<file path="config.mk">
export PLATFORM = asap7
export DESIGN_NAME = bin2bcd_seq_param
export DESIGN_NICKNAME = d
export VERILOG_FILES = /design/src/rtl/bin2bcd_seq_param.sv
export SDC_FILE = /design/constraint.sdc
export NUM_CORES = 1
export LEC_CHECK = 0
export BUFFER_PORTS_ARGS = -buffer_cell BUFx2_ASAP7_75t_R
export CAP_MARGIN = 20
export CORE_ASPECT_RATIO = 1.1
export CORE_MARGIN = 1.5
export CORE_UTILIZATION = 58
export CORNER = WC
export CTS_CLUSTER_DIAMETER = 15
export DETAILED_ROUTE_END_ITERATION = 7
export HOLD_SLACK_MARGIN = 10.0
export PLACE_DENSITY = 0.81
export SLEW_MARGIN = 5
export SYNTH_ARGS = -nofsm -noshare
export SYNTH_HDL_FRONTEND = slang
export SYNTH_SLANG_ARGS = --single-unit
</file>
<file path="constraint.sdc">
# times in ps, capacitances in fF
create_clock -name clk -period 410 [get_ports clk]
set_input_delay 41 -clock clk [delete_from_list [all_inputs] [get_ports clk]]
set_output_delay 41 -clock clk [all_outputs]
set_load 5 [all_outputs]
</file>
<file path="src/rtl/bin2bcd_seq_param.sv">
// rtl/bin2bcd_seq_param.sv - sequential shift/add-3 binary-to-BCD converter, one bit per clock
// Optional sticky overflow detection is enabled by defining BCD_OVF_DETECT_EN.
module bin2bcd_seq_param #(
    parameter int W      = 8,
    parameter int D      = 3,
    parameter int SIGNED = 0
) (
    input  logic           clk,
    input  logic           rst,
    input  logic           in_init,
    input  logic [W-1:0]   in_bin,
    output logic [4*D-1:0] out_bcd,
    output logic           out_sign,
    output logic           out_busy,
    output logic           out_DONE,
    output logic           out_overflow
);

    localparam int CW = $clog2(W + 1);

    typedef enum logic [1:0] {S_IDLE, S_CONV, S_DONE} state_t;

    state_t         r_state;
    logic [W-1:0]   r_mag;
    logic [4*D-1:0] r_work;
    logic [CW-1:0]  r_cnt;
    logic           r_sign_lat;
    logic [4*D-1:0] r_bcd;
    logic           r_sign;
    logic           r_busy;
    logic           r_done;

    logic           w_neg;
    logic [W-1:0]   w_mag_in;
    logic [4*D-1:0] w_adj;
    logic [4*D-1:0] w_next;
    logic           w_last;

    // Most negative input negates to itself, which reads correctly as unsigned 2^(W-1)
    assign w_neg    = (SIGNED != 0) && in_bin[W-1];
    assign w_mag_in = w_neg ? (~in_bin + W'(1)) : in_bin;
    assign w_last   = (r_cnt == CW'(1));

    always_comb begin
        w_adj = r_work;
        for (int k = 0; k < D; k++) begin
            if (r_work[4*k +: 4] >= 4'd5)
                w_adj[4*k +: 4] = r_work[4*k +: 4] + 4'd3;
        end
    end

    assign w_next = {w_adj[4*D-2:0], r_mag[W-1]};

    always_ff @(posedge clk or negedge rst) begin
        if (!rst) begin
            r_state    <= S_IDLE;
            r_mag      <= '0;
            r_work     <= '0;
            r_cnt      <= '0;
            r_sign_lat <= 1'b0;
            r_bcd      <= '0;
            r_sign     <= 1'b0;
            r_busy     <= 1'b0;
            r_done     <= 1'b0;
        end else begin
            case (r_state)
                S_IDLE: begin
                    r_done <= 1'b0;
                    if (in_init) begin
                        r_state    <= S_CONV;
                        r_mag      <= w_mag_in;
                        r_sign_lat <= w_neg;
                        r_work     <= '0;
                        r_cnt      <= CW'(W);
                        r_busy     <= 1'b1;
                    end
                end
                S_CONV: begin
                    r_work <= w_next;
                    r_mag  <= r_mag << 1;
                    r_cnt  <= r_cnt - CW'(1);
                    if (w_last) begin
                        r_state <= S_DONE;
                        r_busy  <= 1'b0;
                        r_done  <= 1'b1;
                        r_bcd   <= w_next;
                        r_sign  <= r_sign_lat;
                    end
                end
                S_DONE: begin
                    r_done  <= 1'b0;
                    r_state <= S_IDLE;
                end
                default: r_state <= S_IDLE;
            endcase
        end
    end

`ifdef BCD_OVF_DETECT_EN
    logic r_ovf_flag;
    logic r_ovf;

    always_ff @(posedge clk or negedge rst) begin
        if (!rst) begin
            r_ovf_flag <= 1'b0;
            r_ovf      <= 1'b0;
        end else if (r_state == S_IDLE && in_init) begin
            r_ovf_flag <= 1'b0;
        end else if (r_state == S_CONV) begin
            r_ovf_flag <= r_ovf_flag | w_adj[4*D-1];
            if (w_last)
                r_ovf <= r_ovf_flag | w_adj[4*D-1];
        end
    end

    assign out_overflow = r_ovf;
`else
    logic w_unused_top;
    assign w_unused_top = w_adj[4*D-1];
    assign out_overflow = 1'b0;
`endif

    assign out_bcd  = r_bcd;
    assign out_sign = r_sign;
    assign out_busy = r_busy;
    assign out_DONE = r_done;

endmodule

</file>
==> results of run 1 <==
metrics by stage:
stage / instance area (um^2) / setup WS, ps / power, W / cells
2_1_floorplan: 33.0 / 47.8 / 0.000410 / 250
3_3_place_gp: 35.4 / 32.4 / 0.000439 / 322
3_5_place_dp: 35.4 / 30.3 / 0.000444 / 322
4_1_cts: 36.6 / 24.6 / 0.000492 / 336
5_1_grt: 36.8 / 9.82 / 0.000509 / 339
6_report: 36.8 / 23.5 / 0.000491 / 339
Yosys cell counts, drive strengths merged:
master     instances
AND3              10
OR4                2
NAND2             10
BUF               19
AND4               1
AO21              27
NOR2              11
TIEHI              1
OR3                3
OA21              14
XNOR2              2
OR5                1
OAI21              3
TIELO              1
OA211              1
INV               28
AO32               6
AOI21              7
AOI211             1
OAI22             13
AO22               1
DFFASRHQN         40
AND2               8
cell type report:
class | instances | area (um^2)
sequential | 40 | 15.2
multi-input combinational | 121 | 12.9
inverter | 28 | 1.28
timing repair buffer | 44 | 3.31
clock buffer | 7 | 0.642
tap | 56 | 1.63
tie | 42 | 1.84
clock inverter | 1 | 0.0729
fill | 275 | 15.9
flip-flops by register name, indices dropped and copies added (netlist names):
register  flops
r_cnt         4
r_work       12
out_DONE      1
out_bcd      12
r_state       2
r_mag         8
out_busy      1
cells in the final DEF, fill, tap and decap left out, drive strengths merged, types with 7 or more instances in the layout:
cell | synthesis | routed
OA21 | 14 | 14
BUF | 19 | 51
NOR2 | 11 | 11
AND2 | 8 | 8
NAND2 | 10 | 10
TIEHI | 1 | 40
AO21 | 27 | 27
AOI21 | 7 | 7
AND3 | 10 | 10
DFFASRHQN | 40 | 40
OAI22 | 13 | 13
INV | 28 | 29
cell families after synthesis:
kind of cell	synth area share (%)
flops	48.5
buf+inv	10.0
xor+xnor	1.03
other cells	0.280
compound gates	25.5
simple gates	14.6
critical path, stage by stage (launching register included):
cell and delay (ps):
DFFASRHQNx1 96, BUFx2 82, NAND2x1 65, BUFx2 75, OAI22x1 32
worst min path at each step:
| stage | end | depth (start not counted) | slack [ps] | start |
|---|---|---|---|---|
| final | r_work[8] | 3 | 11 | rst |
| after global routing | out_busy | 2 | 12 | in_init |
| after CTS | r_work[2] | 3 | 12 | rst |
| after detailed placement | out_bcd[0] | 1 | 73 | rst |
| after global placement | r_mag[5] | 1 | 73 | rst |
| after floorplan | out_DONE | 0 | 13 | rst |
report_power, final:
| group | internal, W | leakage (nW) | switching, W | total (W) |
|---|---|---|---|---|
| Combinational | 0.000126 | 223 | 0.000136 | 0.000262 |
| Sequential | 0.000141 | 90.8 | 0.0000386 | 0.000180 |
| Clock | 0.0000205 | 11.0 | 0.0000289 | 0.0000494 |
| Total | 0.000287 | 325 | 0.000203 | 0.000491 |
per-layer routing:
metal,up-vias,wire length [um]
M4,26,51
M3,105,284
M5,0,19
M7,-,0
M2,1132,184
M6,0,0
M1,805,-
==> results.md, run 1 <==
- CP arrival: 432 ps
- Starting Density: 59.3%
- Final ANT Viol Nets: 0
- Leak pwr: 325 nW
- Avg WL per Cell: 1.59 um
- Final core area utilization: 69.9%
- Clk_skew: 9.07 ps
- Via-to-Cell Ratio: 6.10
- Syn Area/Cell: 0.149 um^2
- Worst r2r path cells: 4
- Share of post-route cells with drive strength above 1: 29.7%
- Largest cells by area after synthesis: DFFASRHQNx1, AO21x1, OAI22x1, OA21x2, INVx1
- Cts bufs inserted: 5
- Overall Global Routing Usage: 6.33%
- Largest net degree at the start of global routing: 22
- Worst-path clk slew: 59 ps
- CP endpoint kind: flop
- Placer Congestion: 0.504
- Worst Path Required: 456 ps
- FF+latch count, synth: 40
- Worst slew pin tran: 133 ps
- Flop-to-flop setup slack: 23 ps
- Setup crit start kind: flop
- M2 usage: 13.4%
- First-pass GRT wire length: 860 um
- I/O Buffers: 24
- Worst-Skew Late Latency: 81 ps
- Die area: 107 um^2
- CP Capture Point: r_work[1]
- Worst ir drop on vdd: 2990 uV
- Ant. Diodes: 0
- Die H: 10.7 um
- Layout area overhead: 17.8%
- H-Tree Depth: 2
- # IOs: 27
- Routed wire length: 540 um
- Detailed-route via count: 2,068
- PD cells: 13,300 nW/um^2
- Hpwl dp: 400 um
- Status: completed
- Hold-fix buffer count after cts: 6
- Reg-to-reg critical path startpoint: r_state[1]
- Critical Path Source: r_state[1]
- Final hold slack: 10.7 ps
- M3 GRT Util: 13.3%
- Top cell type by total area after synthesis: DFFASRHQNx1
- Layer with the highest usage: M2
- Rel. slew slack: 58.6%
- Post-Synthesis Cells: 210
- Synthesis warning total: 1
- Sequential fraction of the synthesis area: 48.5%
- DR iter-0 viols: 40
- Number of global-route vias before repair: 1,931
- Residual DRC: 0
- F_max: 2590 MHz
- Deepest clock path buffer count: 2
- # resized after CTS: 0
- Final #Nets: 293
- Sink Count: 40
- Root Buffer: BUFx2
- Hold Crit Class: in2async
- Count of final hold-check violations: 0
- Core Rows: 28
- Top-area cell type share of the netlist area: 48.5%
- Crit path kind: reg2reg
- Critical Path Fanout Max: 21
- Congestion Overflow GR: 0
- M4 usage in global routing: 1.95%
- Die W: 10.0 um
- Netlist cell types: 30
- CORE AREA: 52.7 um^2
- Sum Neg Setup Slack: 0 ps
- Fin crit share: 94.3%
- Mapped Area: 31.2 um^2
- Final setup fails: 0
- Max-cap violations: 0
- Drt pass-1 iters: 2
- Final slew viol count: 0
- RSZ-0062 raised after global routing: no
- CTS tree: built
- Post-CTS setup buffers: 0
- Min Tclk post-route: 387 ps
- Reg-to-Reg End: r_work[1]
(Power assumes the default switching activity.)
==> run 2: changes to the inputs <==
--- a/config.mk
+++ b/config.mk
@@ -8,7 +8,6 @@
 export BUFFER_PORTS_ARGS = -buffer_cell BUFx2_ASAP7_75t_R
 export CAP_MARGIN = 20
 export CORE_ASPECT_RATIO = 1.1
-export CORE_MARGIN = 1.5
 export CORE_UTILIZATION = 58
 export CORNER = WC
 export CTS_CLUSTER_DIAMETER = 15
==> results.md, run 2 (same netlist as run 1, synthesis figures left out) <==
- # resized after CTS: 0 (unchanged)
- Hold Path Depth: 2
- Final slew viol count: 0 (unchanged)
- Die W: 9.00 um (was 10.0 um)
- WL M4: 50 um (was 51 um)
- Worst Path Required: 462 ps (was 456 ps)
- Fin crit share: 90.6% (was 94.3%)
- Clk_skew: 8.90 ps (was 9.07 ps)
- I/O Buffers: 24 (unchanged)
- Leak pwr: 323 nW (was 325 nW)
- Starting Density: 59.3% (unchanged)
- Critical Path Fanout Max: 10 (was 21)
- Ant. Diodes: 0 (unchanged)
- Worst ir drop on vdd: 2960 uV (was 2990 uV)
- Congestion Overflow GR: 0 (unchanged)
- Min Tclk post-route: 371 ps (was 387 ps)
- RSZ-0062 raised after global routing: no (unchanged)
- Die area: 87.3 um^2 (was 107 um^2)
- Largest net degree at the start of global routing: 41 (was 22)
- Hold Crit Class: in2reg (was in2async)
- Overall Global Routing Usage: 7.87% (was 6.33%)
- Worst slew pin tran: 267 ps (was 133 ps)
- M2 WL: 180 um (was 184 um)
- Final #Nets: 291 (was 293)
- Sum Neg Setup Slack: 0 ps (unchanged)
- Worst-path clk slew: 57 ps (was 59 ps)
- Hpwl dp: 377 um (was 400 um)
- Via-to-Cell Ratio: 6.39 (was 6.10)
- Residual DRC: 0 (unchanged)
- Layout area overhead: 17.3% (was 17.8%)
- PD cells: 13,400 nW/um^2 (was 13,300 nW/um^2)
- Status: completed (unchanged)
- M3 WL: 266 um (was 284 um)
- DR iter-0 viols: 48 (was 40)
- Final cell count without fillers: 337 (was 339)
- Cts bufs inserted: 5 (unchanged)
- Most frequent cells in the layout: BUFx2, DFFASRHQNx1, TIEHIx1, AO21x1, INVx1 (unchanged)
- Hold-fix buffer count after cts: 6 (unchanged)
- Drt pass-1 iters: 2 (unchanged)
- Final setup fails: 0 (unchanged)
- Setup crit start kind: flop (unchanged)
- CORE AREA: 52.7 um^2 (unchanged)
- CTS tree: built (unchanged)
- Core Rows: 28 (unchanged)
- Most common cell after layout, fill and taps aside: BUFx2 (unchanged)
- Number of global-route vias before repair: 1,979 (was 1,931)
- Deepest clock path buffer count: 2 (unchanged)
- Crit path kind: reg2reg (unchanged)
- F_max: 2690 MHz (was 2590 MHz)
- CP endpoint kind: flop (unchanged)
- Share of post-route cells with drive strength above 1: 29.2% (was 29.7%)
- Internal Power: 0.000287 W (about the same)
- Sink Count: 40 (unchanged)
- Clock power frac: 10.1% (about the same)
- Sw Ratio: 41.5% (was 41.4%)
- Rel. slew slack: 16.6% (was 58.6%)
- Placer Congestion: 0.518 (was 0.504)
- H-Tree Depth: 2 (unchanged)
- Routed wire length: 522 um (was 540 um)
- CP arrival: 423 ps (was 432 ps)
- First-pass GRT wire length: 885 um (was 860 um)
- Worst r2r path cells: 5 (was 4)
- Detailed-route via count: 2,155 (was 2,068)
- Net Sw Power: 0.000204 W (was 0.000203 W)
- Worst-Skew Late Latency: 81 ps (about the same)
- Dpl cells: 322 (unchanged)
- Count of final hold-check violations: 0 (unchanged)
- Final ANT Viol Nets: 0 (unchanged)
- Avg WL per Cell: 1.55 um (was 1.59 um)
- # IOs: 27 (unchanged)
- Root Buffer: BUFx2 (unchanged)
- Power share of the sequential group: 36.5% (was 36.7%)
- Die H: 9.70 um (was 10.7 um)
- Max-cap violations: 0 (unchanged)
- Post-CTS setup buffers: 0 (unchanged)
- Comb pwr share: 53.3% (about the same)
run 2: changes by cell type in the layout (fill, tap and decap cells not counted):
| cell | delta |
|---|---|
| BUFx2 | -1 |
| BUFx3 | -1 |
run 2: worst paths after layout:
path	start	to	slack, ps
min reg2reg	r_mag[1]	r_mag[1]	88
max in group asynchronous	rst	r_cnt[1]	317
max	r_cnt[2]	out_bcd[1]	39
max reg2reg	r_cnt[2]	out_bcd[1]	39
min	in_init	out_busy	14
min in group asynchronous	rst	out_bcd[0]	27
run 2: worst max-delay path, cell delays in order, from the launching register on:
cell and delay, ps:
DFFASRHQNx1 110, NAND2x2 21, OR5x2 115, BUFx6f 49, AND2x4 32, AOI21x1 16
run 2: power by group through the flow:
stage	Combinational [W]	Clock (W)	Sequential (W)
final	0.000262	0.0000497	0.000180
after global routing	0.000274	0.0000519	0.000182
after CTS	0.000262	0.0000498	0.000180
after detailed placement	0.000260	0	0.000182
after global placement	0.000257	0	0.000181
after floorplan	0.000232	0	0.000178
run 2: area by class of cell:
type / count / area [um^2]
repair buffers: 42 / 3.15
inverters: 28 / 1.28
tie cells: 42 / 1.84
clock inverters: 1 / 0.0729
well taps: 56 / 1.63
clock buffers: 7 / 0.642
multi-input cells: 121 / 12.9
flip-flops and latches: 40 / 15.2
fillers: 284 / 16.0
run 2: metal layers:
metal	up-vias	share of wire, %	track usage, %
M2	1203	34	17.6
M1	801	-	-
M3	122	51	15.5
M5	0	4.6	3.51
M4	29	9.6	2.08
M7	-	0	0
M6	0	0	0
run 2: stage by stage:
step           utilization, %  hold slack [ps]  setup slack (ps)  area (um^2)  power [W]
3_3_place_gp             67.2             82.2              49.3         35.4   0.000438
3_5_place_dp             67.2             82.7              43.5         35.4   0.000443
5_1_grt                  69.6             10.4              29.2         36.6   0.000508
2_1_floorplan               -             12.8              47.8         33.0   0.000410
4_1_cts                  69.4             10.7              39.7         36.6   0.000491
6_report                 69.6             13.7              38.6         36.6   0.000492
==> run 3: changes to the inputs <==
--- a/config.mk
+++ b/config.mk
@@ -14,7 +14,8 @@
 export DETAILED_ROUTE_END_ITERATION = 7
 export HOLD_SLACK_MARGIN = 10.0
 export PLACE_DENSITY = 0.81
-export SLEW_MARGIN = 5
+export SKIP_CTS_REPAIR_TIMING = 1
+export SLEW_MARGIN = 20
 export SYNTH_ARGS = -nofsm -noshare
 export SYNTH_HDL_FRONTEND = slang
 export SYNTH_SLANG_ARGS = --single-unit
==> constraint.sdc (replaced) <==
# times in ps, capacitances in fF
create_clock -name clk -period 350 [get_ports clk]
set_input_delay 35 -clock clk [delete_from_list [all_inputs] [get_ports clk]]
set_output_delay 35 -clock clk [all_outputs]
set_load 5 [all_outputs]
==> results.md, run 3 (same netlist as run 1, synthesis figures left out) <==
- Critical Path Fanout Max: 6 (was 10)
- Total power: 0.000610 W (was 0.000492 W)
- H-Tree Depth: 2 (unchanged)
- Dpl cells: 335 (was 322)
- Largest net degree at the start of global routing: 22 (was 41)
- Die H: 9.70 um (unchanged)
- Detailed-route via count: 2,218 (was 2,155)
- Residual DRC: 0 (unchanged)
- CORE AREA: 52.7 um^2 (unchanged)
- Number of global-route vias before repair: 1,992 (was 1,979)
- Sink Count: 40 (unchanged)
- DR iter-0 viols: 30 (was 48)
- DP Worst Slack: 5.02 ps (was 43.5 ps)
- Rel. slew slack: 67.4% (was 16.6%)
- PD cells: 15,700 nW/um^2 (was 13,400 nW/um^2)
- Flop-to-flop setup slack: 1 ps (was 39 ps)
- Final #Nets: 312 (was 291)
- CP arrival: 424 ps (was 423 ps)
- M3 WL: 297 um (was 266 um)
- Placer Congestion: 0.520 (was 0.518)
- First-pass GRT wire length: 910 um (was 885 um)
- Congestion Overflow GR: 0 (unchanged)
- Most common cell after layout, fill and taps aside: BUFx2 (unchanged)
- Root Buffer: BUFx2 (unchanged)
- CTS tree: built (unchanged)
- Deepest clock path buffer count: 2 (unchanged)
- Avg WL per Cell: 1.55 um (about the same)
- Crit path kind: reg2reg (unchanged)
- Final slew viol count: 0 (unchanged)
- WL M4: 46 um (was 50 um)
- Final WS setup: 1.46 ps (was 38.6 ps)
- Worst-Skew Late Latency: 81 ps (about the same)
- Worst ir drop on vdd: 3840 uV (was 2960 uV)
- # IOs: 27 (unchanged)
- M2 WL: 186 um (was 180 um)
- I/O Buffers: 24 (unchanged)
- Worst Path Required: 426 ps (was 462 ps)
- Fin crit share: 99.6% (was 90.6%)
- Worst-path clk slew: 54 ps (was 57 ps)
- Final cell count without fillers: 358 (was 337)
- Setup crit start kind: flop (unchanged)
- Starting Density: 59.3% (unchanged)
- RSZ-0062 raised after global routing: yes (was no)
- Worst slew pin tran: 104 ps (was 267 ps)
- Min Tclk post-route: 349 ps (was 371 ps)
- Die area: 87.3 um^2 (unchanged)
- Count of final hold-check violations: 0 (unchanged)
- Core Rows: 28 (unchanged)
- Layout area overhead: 24.2% (was 17.3%)
- Clk_skew: 10.3 ps (was 8.90 ps)
- Hpwl dp: 416 um (was 377 um)
- Status: completed (unchanged)
- Share of post-route cells with drive strength above 1: 34.1% (was 29.2%)
- Overall Global Routing Usage: 8.08% (was 7.87%)
- Ant. Diodes: 0 (unchanged)
- Routed wire length: 555 um (was 522 um)
- Drt pass-1 iters: 3 (was 2)
- Final ANT Viol Nets: 0 (unchanged)
- Cts bufs inserted: 5 (unchanged)
- Most frequent cells in the layout: BUFx2, DFFASRHQNx1, TIEHIx1, AO21x1, INVx1 (unchanged)
- Via-to-Cell Ratio: 6.20 (was 6.39)
- F_max: 2870 MHz (was 2690 MHz)
- CP endpoint kind: flop (unchanged)
- Fillers: 281 (was 284)
- Leak pwr: 367 nW (was 323 nW)
- Hold Crit Class: in2reg (unchanged)
- Max-cap violations: 0 (unchanged)
- Die W: 9.00 um (unchanged)
- Final setup fails: 0 (unchanged)
-- run 3: per-stage QoR --
step                      setup TNS, ps  hold slack [ps]  utilization (%)  area, um^2
after detailed placement              0             46.0             69.8        36.7
final                                 0             22.2             73.7        38.8
after global routing              -33.0             18.4             73.7        38.8
after CTS                             0            -53.4             71.6        37.7
after floorplan                   -64.4             6.75                -        33.0
after global placement                0             75.7             69.1        36.4
-- run 3: worst paths after layout --
| path | start | endpoint | cells after the start |
|---|---|---|---|
| setup / recovery | r_state[0] | out_bcd[3] | 4 |
| setup reg to reg | r_state[0] | out_bcd[3] | 4 |
| max in group asynchronous | rst | r_work[3] | 5 |
| hold / removal | in_init | r_mag[1] | 3 |
| hold reg to reg | r_mag[1] | r_mag[1] | 1 |
| min in group asynchronous | rst | r_state[1] | 5 |
-- run 3: worst max-delay path: stages, from the launching register on --
cell	delay, ps
DFFASRHQNx1	121
OR5x2	110
BUFx4f	45
OR3x1	43
OA21x2	27
-- run 3: layout make-up --
cell class | instances | area, um^2 | area share, %
Clock buffer | 8 | 0.948 | 2.44
Tie cell | 42 | 1.84 | 4.73
Sequential cell | 40 | 15.2 | 39.1
Multi-Input combinational cell | 121 | 12.9 | 33.1
Inverter | 28 | 1.28 | 3.31
Tap cell | 56 | 1.63 | 4.21
Timing Repair Buffer | 63 | 5.09 | 13.1
-- run 3: power breakdown --
part | internal [W] | switching, W
sequential | 0.000166 | 0.0000391
clock | 0.0000377 | 0.0000336
combinational | 0.000162 | 0.000172
-- run 3: per-layer routing --
metal	track usage (%)	part of all wire [%]
M2	17.6	34
M3	16.7	54
M4	2.22	8.3
M5	2.98	4.5
M6	0	0
M7	0	0
